`config.mk`:
```
export PLATFORM = ihp-sg13g2
export DESIGN_NAME = ct_byte_packer
export DESIGN_NICKNAME = d
export VERILOG_FILES = /design/src/rtl/ct_byte_packer.sv
export SDC_FILE = /design/constraint.sdc
export NUM_CORES = 1
export LEC_CHECK = 0
export ABC_AREA = 1
export BUFFER_PORTS_ARGS = -buffer_cell sg13g2_buf_2
export CELL_PAD_IN_SITES_DETAIL_PLACEMENT = 1
export CELL_PAD_IN_SITES_GLOBAL_PLACEMENT = 1
export CORE_UTILIZATION = 45
export DETAILED_ROUTE_END_ITERATION = 7
export GPL_TIMING_DRIVEN = 1
export HOLD_SLACK_MARGIN = 0.15
export PLACE_DENSITY = 0.85
export SLEW_MARGIN = 20
export SYNTH_ARGS = -nofsm -noshare
export SYNTH_HDL_FRONTEND = slang
export SYNTH_SLANG_ARGS = --single-unit
```
`constraint.sdc`:
```
create_clock -name clk -period 2.3 [get_ports clk]
set_input_delay 0.46 -clock clk [delete_from_list [all_inputs] [get_ports clk]]
set_output_delay 0.46 -clock clk [all_outputs]
set_load 0.005 [all_outputs]
```
`src/rtl/ct_byte_packer.sv`:
```
// ct_byte_packer
// Streams a compressed ML-KEM ciphertext out of the polynomial bank as bytes.
// It reads u[0..K-1] and then v through the bank host port. Each coefficient
// is bit-packed LSB-first, using DU bits for u and DV bits for v. The packed
// bytes leave on a valid/ready stream.
//
// Ports:
//   clk, rst        clock and asynchronous active-high reset
//   start, abort    one-cycle control pulses (abort wins over start)
//   busy, done      busy while packing; done pulses after the final byte
//   rd_slot/addr    bank host-port address, zero whenever idle
//   rd_data         bank read data, valid RD_LAT cycles after the address
//   out_valid/data  registered byte stream
//   out_last        flags the final ciphertext byte
//   out_ready       downstream acceptance
module ct_byte_packer #(
   parameter int K      = 3,
   parameter int DU     = 10,
   parameter int DV     = 4,
   parameter int U_BASE = 16,
   parameter int V_SLOT = 19,
   parameter int RD_LAT = 1
) (
   input  logic        clk,
   input  logic        rst,
   input  logic        start,
   input  logic        abort,
   output logic        busy,
   output logic        done,
   output logic [4:0]  rd_slot,
   output logic [7:0]  rd_addr,
   input  logic [11:0] rd_data,
   output logic        out_valid,
   output logic [7:0]  out_data,
   output logic        out_last,
   input  logic        out_ready
);

   localparam int TOTAL = 32 * (K * DU + DV);
   localparam int ACC_W = 18;
   localparam int BC_W  = 11;
   localparam logic [11:0]     MASK_U      = 12'((1 << DU) - 1);
   localparam logic [11:0]     MASK_V      = 12'((1 << DV) - 1);
   localparam logic [4:0]      LAST_U_SLOT = 5'(U_BASE + K - 1);
   localparam logic [4:0]      V_SLOT_L    = 5'(V_SLOT);
   localparam logic [4:0]      U_BASE_L    = 5'(U_BASE);
   localparam logic [1:0]      LAT_LAST    = 2'(RD_LAT - 1);
   localparam logic [BC_W-1:0] LAST_BYTE   = BC_W'(TOTAL - 1);

   typedef enum logic [2:0] {
      ST_IDLE,
      ST_FETCH,
      ST_WAIT,
      ST_EMIT,
      ST_FIN
   } state_t;

   state_t state, state_next;

   logic             is_v;
   logic [ACC_W-1:0] acc;
   logic [4:0]       bit_cnt;
   logic [1:0]       lat_cnt;
   logic [BC_W-1:0]  byte_cnt;

   logic             slot_free;
   logic             have_byte;
   logic             lat_done;
   logic             last_coef;
   logic [4:0]       cur_d;
   logic [ACC_W-1:0] coef_ext;

   // The output register can take a new byte when it is empty or is being
   // accepted this cycle; this allows back-to-back bytes.
   assign slot_free = !out_valid || out_ready;
   assign have_byte = bit_cnt >= 5'd8;
   assign lat_done  = lat_cnt == LAT_LAST;
   assign last_coef = is_v && (rd_addr == 8'd255);
   assign cur_d     = is_v ? 5'(DV) : 5'(DU);
   assign coef_ext  = {{(ACC_W-12){1'b0}}, rd_data & (is_v ? MASK_V : MASK_U)};

   assign busy = (state == ST_FETCH) || (state == ST_WAIT) || (state == ST_EMIT);
   assign done = (state == ST_FIN);

   // State register.
   always_ff @(posedge clk or posedge rst) begin
      if (rst) begin
         state <= ST_IDLE;
      end else begin
         state <= state_next;
      end
   end

   // Next-state logic. Abort overrides everything, including a start
   // in the same cycle.
   always_comb begin
      state_next = state;
      case (state)
         ST_IDLE:  if (start) state_next = ST_FETCH;
         ST_FETCH: state_next = ST_WAIT;
         ST_WAIT:  if (lat_done) state_next = ST_EMIT;
         ST_EMIT:  if (slot_free && !have_byte) state_next = last_coef ? ST_FIN : ST_FETCH;
         ST_FIN:   state_next = ST_IDLE;
         default:  state_next = ST_IDLE;
      endcase
      if (abort) state_next = ST_IDLE;
   end

   // Datapath. rd_slot/rd_addr double as the coefficient walk counters, so
   // they sit at zero in idle and hold steady through fetch/wait/emit.
   // A coefficient is only advanced once the output register is empty (or
   // draining), so no byte from the old coefficient is ever lost.
   always_ff @(posedge clk or posedge rst) begin
      if (rst) begin
         rd_slot   <= '0;
         rd_addr   <= '0;
         is_v      <= 1'b0;
         acc       <= '0;
         bit_cnt   <= '0;
         lat_cnt   <= '0;
         byte_cnt  <= '0;
         out_valid <= 1'b0;
         out_data  <= '0;
         out_last  <= 1'b0;
      end else if (abort) begin
         rd_slot   <= '0;
         rd_addr   <= '0;
         is_v      <= 1'b0;
         acc       <= '0;
         bit_cnt   <= '0;
         lat_cnt   <= '0;
         byte_cnt  <= '0;
         out_valid <= 1'b0;
         out_data  <= '0;
         out_last  <= 1'b0;
      end else begin
         case (state)
            ST_IDLE: begin
               if (start) begin
                  rd_slot  <= U_BASE_L;
                  rd_addr  <= '0;
                  is_v     <= 1'b0;
                  acc      <= '0;
                  bit_cnt  <= '0;
                  byte_cnt <= '0;
               end
            end
            ST_FETCH: begin
               lat_cnt <= '0;
            end
            ST_WAIT: begin
               if (lat_done) begin
                  acc     <= acc | (coef_ext << bit_cnt);
                  bit_cnt <= bit_cnt + cur_d;
               end else begin
                  lat_cnt <= lat_cnt + 2'd1;
               end
            end
            ST_EMIT: begin
               if (slot_free) begin
                  if (have_byte) begin
                     out_valid <= 1'b1;
                     out_data  <= acc[7:0];
                     out_last  <= (byte_cnt == LAST_BYTE);
                     acc       <= acc >> 8;
                     bit_cnt   <= bit_cnt - 5'd8;
                     byte_cnt  <= byte_cnt + 1'b1;
                  end else begin
                     out_valid <= 1'b0;
                     out_last  <= 1'b0;
                     if (last_coef) begin
                        rd_slot <= '0;
                        rd_addr <= '0;
                        is_v    <= 1'b0;
                     end else if (rd_addr == 8'd255) begin
                        rd_addr <= '0;
                        if (rd_slot == LAST_U_SLOT) begin
                           rd_slot <= V_SLOT_L;
                           is_v    <= 1'b1;
                        end else begin
                           rd_slot <= rd_slot + 5'd1;
                        end
                     end else begin
                        rd_addr <= rd_addr + 8'd1;
                     end
                  end
               end
            end
            ST_FIN: begin
               byte_cnt <= '0;
            end
            default: begin
               byte_cnt <= '0;
            end
         endcase
      end
   end

endmodule

```
# Yosys cells after proc, flatten, opt, wreduce, memory -nomap -nowiden
# Index checks and enable logic that the tools add are counted.
totals:
  wordCells: 126
  out_inout_bits: 25
  ff_bits: 63
  input_bits: 17
op_classes:
  bitwise: 2
  n_shift: 1
  addsub: 6
  eq_ne: 17
  muxes: 63
  order_cmp: 1
  reduce_logical: 25
op_table:
  columns: ["op", "n"]
  rows:
  - ["$mux W18", 5]
  - ["$mux W8", 10]
  - ["$mux W5", 12]
  - ["$pmux W18 S3", 1]
  - ["$mux W11", 4]
  - ["$pmux W11 S3", 1]
  - ["$ne A3 B3 Y1 const B", 6]
  - ["$or A18 B18 Y18", 1]
  - ["$shl A12 B5 Y18", 1]
  - ["$pmux W8 S2", 1]
  - ["$mux W1", 15]
  - ["$mux W3", 5]
  - ["$pmux W5 S3", 1]
  - ["$and A12 B10 Y12", 1]
  - ["$pmux W3 S4", 1]
  - ["$add A11 B1 Y11 const B", 1]
  - ["$eq A11 B11 Y1 const B", 1]
  - ["$mux W10", 1]
  - ["$pmux W5 S2", 1]
  - ["$reduce_and A5 Y1", 2]
  - ["$add A8 B1 Y8 const B", 1]
  - ["$eq A8 B8 Y1 const B", 1]
  - ["$ne A4 B3 Y1 const B", 2]
  - ["$reduce_and A4 Y1", 2]
  - ["other kinds (27)", 38]

# Longest topological paths before layout
# Gate-level depths: netlist of the first run.
depth:
  ltp_word: 8
  depth_mapped: 11
  mapped_depth_nobuf: 11

# Worst setup path before layout of the first run
# Ideal clock, no wire load.
synth_path:
  path_type: "in2reg"
  startpoint: "input abort"
  endpoint: "register acc[17]"
  stages: 9
  setup_time_ns: 0.125
  setup_slack_ns: 0.960
  arrival_ns: 1.215
  path_cell_list: "inv_2 nand2_1 inv_1 nand3b_1 nand2_2 nor3_2 buf_2 o21ai_1 a21oi_1"
synth_via:
  elab_chain_len: 2
synth_lines:
  columns: ["item", "line_no", "source"]
  rows:
  - ["start, declared", "27", "input logic abort,"]
  - ["$ne A3 B3 Y1 (no source line) / $reduce_bool A4 Y1 (equally long branches)", null, null]
  - ["$reduce_and A5 Y1 (no source line)", null, null]
  - ["end signal, assigned", "153", "acc <= acc | (coef_ext << bit_cnt);"]
  - ["end signal, assigned", "165", "acc <= acc >> 8;"]
  - ["end, declared", "61", "logic [ACC_W-1:0] acc;"]
# Several ways; a longest one is shown, not always the timed one.
# A chain may end at the register's enable or synchronous reset.

# Worst setup path in the final report of the first run
layout_path:
  startpoint: "register state[1]"
  endpoint: "register acc[17]"
layout_via:
  elab_chain_len: 3
layout_lines:
  columns: ["item", "line_no", "source"]
  rows:
  - ["start, declared", "58", "state_t state, state_next;"]
  - ["start signal, assigned", "90", "state <= state_next;"]
  - ["$eq A3 B2 Y1 / $logic_not A3 Y1 (equally long branches)", "137", "case (state)"]
  - ["$ne A3 B3 Y1 (no source line), or another cell as far along", null, null]
  - ["$reduce_and A5 Y1 (no source line) / $mux W18 (equally long branches)", null, null]
# Several ways; a longest one is shown, not always the timed one.

==> results of run 1 <==
-- final cells by class --
type	instances	area share (%)
flip-flops and latches	62	43.2
multi-input cells	305	37.9
repair buffers	62	7.40
clock inverters	2	0.155
inverters	73	5.83
clock buffers	17	5.57
-- routing by layer --
metal	vias to the layer above	wire, µm	global-route usage [%]
Metal4	0	181	0
Metal3	30	5220	11.6
Metal1	1638	-	-
Metal2	1403	6580	19.0
Metal5	-	0	0
-- logic make-up (layout without fill, tap and decap cells) --
logic type      count (synthesis)  after routing  share of synthesized area (%)
compound gates                104            104                           15.7
xor+xnor                        5              5                           1.17
buf+inv                        82            154                           7.97
flops                          62             62                           49.0
mux                             2              2                          0.586
simple gates                  194            194                           25.5
-- metrics by stage --
stage                     instance area, µm²  hold WS [ns]  utilization (%)
after detailed placement                6630         0.280             50.2
after CTS                               7040         0.289             53.2
after global placement                  6630         0.273             50.2
after global routing                    7040         0.301             53.2
final                                   7040         0.289             53.2
after floorplan                         6200         0.263                -
-- cells in the final DEF (no fill, tap or decap), drive strengths merged, types with 3 or more instances in the layout --
master  instances
and2            6
nand2          82
nand3          14
buf            79
nand4           4
nor3           13
inv            75
a21oi          44
a22oi          11
nor2b           3
dfrbpq         62
nor2           62
nand2b          3
o21ai          49
nand3b          4
xnor2           4
-- report_power, final --
group	internal (mW)	switching [mW]	total (mW)
Combinational	0.311	0.662	0.973
Clock	0.526	0.304	0.830
Sequential	1.69	0.0895	1.78
-- worst paths after layout --
check                         start  cells after the start     endpoint
min                          acc[3]                      2  out_data[3]
max in group asynchronous       rst                      4   rd_slot[3]
min in group asynchronous       rst                      3  byte_cnt[8]
max reg2reg                state[1]                     11      acc[17]
max                        state[1]                     11      acc[17]
min reg2reg                  acc[3]                      2  out_data[3]
-- sequential cells by signal, summed over array words and instances, names as in the netlist --
register,count
acc,18
bit_cnt,4
byte_cnt,11
is_v,1
lat_cnt,2
out_data,8
out_last,1
out_valid,1
rd_addr,8
rd_slot,5
state,3
-- worst reg2reg max path, stage delays in order, from the launching register on --
cell and delay [ns]:
dfrbpq_1 0.23, nand2_2 0.08, nor2_2 0.11, inv_1 0.06, nor2_2 0.14, inv_2 0.09
nor2b_1 0.15, nor3_2 0.11, buf_1 0.16, buf_1 0.17, o21ai_1 0.08, a21oi_1 0.08
==> metrics, run 1 <==
Crit Path Max Fanout 8; worst path required time roughly 2.5 ns; critical path's largest stage delay ~0.23 ns; #FFs+latches synth 62; crit share post-route 68.0%; min Tclk post-route about 1.6 ns; status complete, but fails checks; clk slew on worst S/H paths 0.03 ns; drt initial violations approximately 200; Worst Tran Pin Value 0.378 ns; Final Setup Violations 0; width of the die ~150 µm; Max IR drop VDD slightly below 0.005 V; clock sinks slightly above 60; tap cells 0; ys flop type dfrbpq_1; CTS tree done; std cell rows 30; Resized cells post-CTS 0; share of layout cells above drive strength 1 around 14%; Setup TNS 0 ns; violated checks fanout limit; Cells after DPL about 500; DP Worst Slack ~0.49 ns; count of final max-slew check failures 0; startpoint types flop; all-layer global routing usage roughly 7.4%; Avg WL per Cell between 20 and 25 µm; Initial Utilization a little under half; syn avg cell area approximately 14 µm²; Die ar. 23200 µm²; FF+latch area roughly 3000 µm²; Setup crit end kind flop; Std-Cell Core Area 13200 µm²; post-synthesis net count around 470; Fillers 975; TritonCTS Buffers 17; post-layout net count 538; max capacitance violation total 0; largest net degree at the start of global routing 17; CP delay by family, top simple AND/OR/NAND/NOR gates; DRT antenna net count 0; skew final about 0.004 ns; initial antenna violation count 0; final hold vios 0; area of the multi-input gates around 2700 µm²; Post-CTS Setup Repair Bufs 0; vias in the first global route roughly 3300; H-tree Lvls 4; via count 3071; Synth area leaders dfrbpq_1 (49%), nand2_1 (9.0%), o21ai_1 (7.2%), nor2_1 (6.8%), a21oi_1 (6.1%); fmax around 0.64 GHz; clock root cell buf_4; Crit-path slowest cell dfrbpq_1; Final WS setup between 0.7 and 0.8 ns; Clock Latency Late Sink between 0.3 and 0.4 ns; count leader, synth nand2_1; LEAKAGE 360 nW; Vias/cell about 5.9; I/O Buffers 39; Cell Area, Synth slightly above 6000 µm²; cell taking the most area after synthesis dfrbpq_1; pwr dens 510 nW/µm²; CTS max path bufs 2; Die Y around 150 µm; top-area cell type share of the netlist area 49.0%; first-pass GRT wire length roughly 20000 µm; CP Data Arrival Time about 1.8 ns; WS Path Type flop to flop; final wirelength approximately 12000 µm; Synth Warn # 1; RSZ-0062 raised after global routing no; CP bufs+invs 4; Finished Layout Cells 521; synth unique cells 28; max-fanout violation count 1; RePlAce Congestion around 0.5; total gr overflow 0; Pwr Total 3.59 mW; # IOs 42; Cells after Synth approximately 450; critical-path cell list nand2_2 -> nor2_2 -> inv_1 -> nor2_2 -> inv_2 -> nor2b_1 -> nor3_2 -> buf_1 -> buf_1 -> o21ai_1 -> a21oi_1; Area Growth Syn to Fin 13.6%; worst relative slew slack roughly 85%; placed wire-length estimate about 9500 µm; worst reg2reg setup slack around 0.74 ns; Min-Delay Path Class flop to flop; Antenna Cells 0; cts hold-fix bufs 0; DRT Pass-1 Iters 4; number of remaining DRC errors 0; register area share after synthesis between 40% and 50%; Synth top cells by count nand2_1 (77), inv_1 (68), dfrbpq_1 (62), nor2_1 (58), o21ai_1 (49)
(Power assumes the default switching activity.)
==> run 2, diff against run 1 <==
--- a/config.mk
+++ b/config.mk
@@ -9,11 +9,11 @@
 export BUFFER_PORTS_ARGS = -buffer_cell sg13g2_buf_2
 export CELL_PAD_IN_SITES_DETAIL_PLACEMENT = 1
 export CELL_PAD_IN_SITES_GLOBAL_PLACEMENT = 1
-export CORE_UTILIZATION = 45
+export CORE_UTILIZATION = 41
 export DETAILED_ROUTE_END_ITERATION = 7
 export GPL_TIMING_DRIVEN = 1
 export HOLD_SLACK_MARGIN = 0.15
-export PLACE_DENSITY = 0.85
+export PLACE_DENSITY = 0.82
 export SLEW_MARGIN = 20
 export SYNTH_ARGS = -nofsm -noshare
 export SYNTH_HDL_FRONTEND = slang
==> constraint.sdc (replaced) <==
create_clock -name clk -period 1.3 [get_ports clk]
set_input_delay 0.26 -clock clk [delete_from_list [all_inputs] [get_ports clk]]
set_output_delay 0.26 -clock clk [all_outputs]
set_load 0.005 [all_outputs]
==> metrics, run 2 (synthesis gave the netlist of run 1 again) <==
largest net degree at the start of global routing 17 (unchanged); worst r2r src state[0] (was state[1]); most common cell after layout, fill and taps aside nand2_1 (unchanged); CTS max path bufs 2 (unchanged); Worst path most repeated cell nand2_2; total gr overflow 0 (unchanged); Max IR drop VDD 0.0111 V (was 0.00483 V); crit share post-route 101% (was 68.0%); DRT Pass-1 Iters 4 (unchanged); CP delay by family, top simple AND/OR/NAND/NOR gates (unchanged); Worst Reg2Reg Path Length in Cells 12 (was 11); drt initial violations 186 (was 203); Crit Path Max Fanout 4 (was 8); worst relative slew slack 90.4% (was 84.9%); Hold Crit Depth 4 (was 2); final hold vios 0 (unchanged); status complete, but fails checks (unchanged); max-fanout violation count 1 (unchanged); Metal3 usage 11.8% (was 11.6%); Vias/cell 5.92 (was 5.89); Min-Delay Path Class input port to flop (was flop to flop); tap cells 0 (unchanged); Area Growth Syn to Fin 23.1% (was 13.6%); Initial Utilization 41.9% (was 46.8%); fmax 0.760 GHz (was 0.639 GHz); number of remaining DRC errors 0 (unchanged); Antenna Cells 0 (unchanged); CP Data Arrival Time 1.52 ns (was 1.78 ns); initial antenna violation count 0 (unchanged); Die ar. 24900 µm² (was 23200 µm²); DRT antenna net count 0 (unchanged); all-layer global routing usage 7.60% (was 7.41%); # IOs 42 (unchanged); grt peak-use layer Metal2 (unchanged); worst setup path endpoint acc[4] (was acc[17]); startpoint types flop (unchanged); placed wire-length estimate 10300 µm (was 9530 µm); via count 3355 (was 3071); Die Y 158 µm (was 152 µm); vias in the first global route 3563 (was 3331); Final Setup Violations 1 (was 0); critical-path cell list buf_8 -> nor2_2 -> nand2_2 -> inv_2 -> nand3b_1 -> buf_4 -> nand2_2 -> nor3_2 -> nand2_2 -> buf_8 -> o21ai_1 -> a21oi_1 (was nand2_2 -> nor2_2 -> inv_1 -> nor2_2 -> inv_2 -> nor2b_1 -> nor3_2 -> buf_1 -> buf_1 -> o21ai_1 -> a21oi_1); final wirelength 13500 µm (was 12000 µm); TritonCTS Buffers 17 (unchanged); worst path required time 1.51 ns (was 2.51 ns); Biggest register acc (unchanged); GRT Metal4 Usage 0.0736% (was 0%); WS Path Type flop to flop (unchanged); most frequent cells in the layout nand2_1 (71), inv_1 (66), dfrbpq_1 (60) (was nand2_1 (77), inv_1 (70), dfrbpq_1 (62)); clock sinks 62 (unchanged); Final WS setup -0.0149 ns (was 0.735 ns); clk slew on worst S/H paths 0.03 ns (about the same); std cell rows 32 (was 30); LEAKAGE 427 nW (was 360 nW); I/O Buffers 39 (unchanged); count of final max-slew check failures 0 (unchanged); critical path's largest stage delay 0.20 ns (was 0.23 ns); max capacitance violation total 0 (unchanged); worst reg2reg setup slack -0.01 ns (was 0.74 ns); GRT Metal2 Usage 19.4% (was 19.0%); min Tclk post-route 1.31 ns (was 1.56 ns); RePlAce Congestion 0.476 (was 0.504); pwr dens 903 nW/µm² (was 510 nW/µm²); violated checks fanout limit, setup timing (was fanout limit); reg2reg end acc[4] (was acc[17]); first-pass GRT wire length 21500 µm (was 20100 µm); clock root cell buf_4 (unchanged); largest registers acc: 18 flops, byte_cnt: 11 flops (unchanged); Worst Tran Pin Value 0.241 ns (was 0.378 ns); Std-Cell Core Area 14800 µm² (was 13200 µm²); CP bufs+invs 4 (unchanged); share of layout cells above drive strength 1 20.8% (was 14.4%); Stages on worst setup path 12 (was 11); width of the die 158 µm (was 152 µm); Clock Latency Late Sink 0.33 ns (was 0.34 ns); Setup crit end kind flop (unchanged); DP Worst Slack -0.0708 ns (was 0.492 ns); Worst Setup SP state[0] (was state[1]); max reg flops 18 (unchanged); Placed Area 6970 µm² (was 6630 µm²); Avg WL per Cell 23.7 µm (was 23.0 µm); fin area 7630 µm² (was 7040 µm²); skew final 0.00365 ns (was 0.00397 ns); CTS tree done (unchanged); Hold Crit Start abort (was acc[3]); Crit-path slowest cell dfrbpq_2 (was dfrbpq_1); RSZ-0062 raised after global routing yes (was no); post-layout net count 584 (was 538); H-tree Lvls 4 (unchanged)
[run 2: cell count changes in the layout (fill, tap and decap cells not counted), moves of 4 or more]
| cell | previous run | this run |
|---|---|---|
| buf_2 | 39 | 49 |
| buf_1 | 23 | 49 |
| inv_1 | 70 | 66 |
| nand2_1 | 77 | 71 |
| nand2_2 | 5 | 11 |
| buf_8 | 16 | 24 |
[run 2: how the worst min path moves through the flow]
stage	slack (ns)	end
3_3_place_gp	0.27	byte_cnt[5]
3_5_place_dp	0.28	acc[11]
6_report	0.21	out_last
4_1_cts	0.20	out_last
2_1_floorplan	0.26	acc[10]
5_1_grt	0.20	state[1]
[run 2: routing by layer]
| layer | share of wire, % | routed length [µm] |
|---|---|---|
| Metal4 | 3.1 | 414 |
| Metal5 | 0 | 0 |
| Metal2 | 55 | 7380 |
| Metal3 | 42 | 5660 |
[run 2: where the power goes]
part	switching, mW	total [mW]	internal [mW]
Clock	0.539	1.47	0.930
Sequential	0.139	3.14	3.00
Combinational	1.36	2.28	0.920
Total	2.03	6.89	4.85
[run 2: cell type report]
| type | count | area [µm²] |
|---|---|---|
| fill | 1070 | 7180 |
| clock inverter | 2 | 10.9 |
| inverter | 73 | 421 |
| multi-input combinational | 305 | 2740 |
| sequential | 62 | 3040 |
| clock buffer | 17 | 392 |
| timing repair buffer | 108 | 1020 |
[run 2: worst register-to-register path: cells and delay by family (launching register included)]
| kind | cells | stage delay, ns |
|---|---|---|
| AND/OR/NAND/NOR | 6 | 0.53 |
| buffers and inverters | 4 | 0.34 |
| flip-flops | 1 | 0.20 |
| AO/OA/AOI/OAI | 2 | 0.13 |
[run 2: timing repair]
action                                  CTS  global route
hold buffers                              0             0
cloned                                    0             0
pin swaps                                 3             6
setup buffers                             5             7
endpoints found under the setup margin   41            47
gates resized for setup                   7            26
[run 2: per-stage QoR]
stage               util [%]  hold WS (ns)  cells  TNS [ns]  total power [mW]
floorplan                  -         0.263    449         0              4.39
global placement        47.1         0.275    536         0              5.06
detailed placement      47.1         0.282    536    -0.702              5.15
CTS                     50.2         0.201    560         0              6.69
global route            51.5         0.199    567    -0.651              7.30
finish                  51.5         0.207    567   -0.0149              6.89
==> run 3, diff against run 2 <==
--- a/config.mk
+++ b/config.mk
@@ -13,7 +13,7 @@
 export DETAILED_ROUTE_END_ITERATION = 7
 export GPL_TIMING_DRIVEN = 1
 export HOLD_SLACK_MARGIN = 0.15
-export PLACE_DENSITY = 0.82
+export PLACE_DENSITY = 0.76
 export SLEW_MARGIN = 20
 export SYNTH_ARGS = -nofsm -noshare
 export SYNTH_HDL_FRONTEND = slang
==> metrics, run 3 (synthesis gave the netlist of run 1 again) <==
status complete, but fails checks (unchanged); violated checks fanout limit (was fanout limit, setup timing); skew final 0.00476 ns (was 0.00365 ns); first-pass GRT wire length 20900 µm (was 21500 µm); crit share post-route 94.2% (was 101%); Pwr Total 6.69 mW (was 6.89 mW); H-tree Lvls 4 (unchanged); Std-Cell Core Area 14800 µm² (unchanged); via count 3179 (was 3355); total gr overflow 0 (unchanged); most frequent cells in the layout nand2_1 (74), inv_1 (65), dfrbpq_1 (59) (was nand2_1 (71), inv_1 (66), dfrbpq_1 (60)); LEAKAGE 433 nW (was 427 nW); I/O Buffers 39 (unchanged); Crit-path slowest cell dfrbpq_1 (was dfrbpq_2); DRT Pass-1 Iters 4 (unchanged); min Tclk post-route 1.22 ns (was 1.31 ns); initial antenna violation count 0 (unchanged); pwr dens 889 nW/µm² (was 903 nW/µm²); Cells after DPL 537 (was 536); final wirelength 12700 µm (was 13500 µm); Finished Layout Cells 564 (was 567); worst relative slew slack 85.2% (was 90.4%); clock root cell buf_4 (unchanged); Clock Latency Late Sink 0.33 ns (about the same); std cell rows 32 (unchanged); max capacitance violation total 0 (unchanged); max reg flops 18 (unchanged); Die Y 158 µm (unchanged); most common cell after layout, fill and taps aside nand2_1 (unchanged); post-layout net count 581 (was 584); vias in the first global route 3452 (was 3563); critical path's largest stage delay 0.19 ns (was 0.20 ns); RSZ-0062 raised after global routing yes (unchanged); Final Util 50.8% (was 51.5%); Crit Path Max Fanout 6 (was 4); DRT antenna net count 0 (unchanged); TritonCTS Buffers 17 (unchanged); max-fanout violation count 1 (unchanged); worst reg2reg setup slack 0.08 ns (was -0.01 ns); placed wire-length estimate 10100 µm (was 10300 µm); width of the die 158 µm (unchanged); CP Data Arrival Time 1.44 ns (was 1.52 ns); Vias/cell 5.64 (was 5.92); largest registers acc: 18 flops, byte_cnt: 11 flops (unchanged); Worst Setup SP rd_addr[1] (was state[0]); Worst Reg2Reg Path Length in Cells 10 (was 12); Min-Delay Path Class input port to asynchronous set/reset pin (was input port to flop); RePlAce Congestion 0.477 (was 0.476); worst r2r src rd_addr[1] (was state[0]); Area Growth Syn to Fin 21.4% (was 23.1%); final hold vios 0 (unchanged); reg2reg end rd_slot[3] (was acc[4]); Placed Area 6980 µm² (was 6970 µm²); all-layer global routing usage 7.30% (was 7.60%); Biggest register acc (unchanged); CTS tree done (unchanged); fin area 7520 µm² (was 7630 µm²); # IOs 42 (unchanged); Initial Utilization 41.9% (unchanged); drt initial violations 163 (was 186); Die ar. 24900 µm² (unchanged); CTS max path bufs 2 (unchanged); Setup crit end kind flop (unchanged); Antenna Cells 0 (unchanged); Final Setup Violations 0 (was 1); cts hold-fix bufs 0 (unchanged); count of final max-slew check failures 0 (unchanged); Worst Tran Pin Value 0.370 ns (was 0.241 ns); worst path required time 1.51 ns (about the same); Worst path most repeated cell a21oi_2 (was nand2_2); share of layout cells above drive strength 1 20.6% (was 20.8%); critical-path cell list nand2_2 -> nor3_2 -> nand3_1 -> nor2b_2 -> nand2_1 -> a21oi_2 -> buf_8 -> inv_2 -> a21oi_2 -> nor2_1 (was buf_8 -> nor2_2 -> nand2_2 -> inv_2 -> nand3b_1 -> buf_4 -> nand2_2 -> nor3_2 -> nand2_2 -> buf_8 -> o21ai_1 -> a21oi_1); Fillers 1078 (was 1070); number of remaining DRC errors 0 (unchanged); Max IR drop VDD 0.0122 V (was 0.0111 V); fmax 0.816 GHz (was 0.760 GHz); clock sinks 62 (unchanged); clk slew on worst S/H paths 0.03 ns (about the same); largest net degree at the start of global routing 17 (unchanged); Avg WL per Cell 22.5 µm (was 23.7 µm); startpoint types flop (unchanged); tap cells 0 (unchanged); worst setup path endpoint rd_slot[3] (was acc[4]); WS Path Type flop to flop (unchanged)
run 3: worst max-delay path: cells and delay by family, from the launching register on:
kind	cells	cell delay, ns
simple gates	6	0.62
flops	1	0.19
buf+inv	2	0.15
compound gates	2	0.15
run 3: power by group:
group,internal [mW],total (mW),switching (mW)
registers,3.01,3.15,0.149
clock network,0.929,1.47,0.538
logic,0.807,2.06,1.26
total,4.74,6.69,1.94
run 3: area by class of cell:
type / count / area [µm²] / area share (%)
Clock buffer: 17 / 392 / 5.21
Inverter: 73 / 419 / 5.57
Multi-Input combinational cell: 305 / 2710 / 36.1
Timing Repair Buffer: 105 / 947 / 12.6
Sequential cell: 62 / 3040 / 40.4
Clock inverter: 2 / 10.9 / 0.145
run 3: layer usage:
| layer | up-vias | wire, µm | global-route usage [%] |
|---|---|---|---|
| Metal1 | 1728 | - | - |
| Metal2 | 1403 | 6990 | 18.3 |
| Metal5 | - | 14 | 0 |
| Metal3 | 46 | 5490 | 11.6 |
| Metal4 | 2 | 202 | 0.0184 |
run 3: what timing repair did:
item / in CTS / in global routing
endpoints found under the setup margin: 8 / 54
pin swaps: 0 / 5
resized for setup: 2 / 22
setup buffers: 1 / 7
cloned: 0 / 0
run 3: worst min path at each step:
stage                 start      endpoint  slack [ns]  cells after the start
CTS                     rst  byte_cnt[10]        0.19                      2
global route            rst  byte_cnt[10]        0.18                      2
global placement    acc[11]       acc[11]        0.28                      2
floorplan           acc[10]       acc[10]        0.26                      2
detailed placement  acc[10]       acc[10]        0.28                      2
finish                  rst  byte_cnt[10]        0.19                      2
run 3: through the flow:
stage | setup TNS [ns] | setup WS, ns | hold slack [ns]
final | 0 | 0.0751 | 0.194
after global routing | -0.161 | -0.0427 | 0.182
after CTS | 0 | 0.0179 | 0.188
after detailed placement | 0 | 0.00114 | 0.280
after global placement | 0 | 0.0287 | 0.276
after floorplan | 0 | 0.154 | 0.263
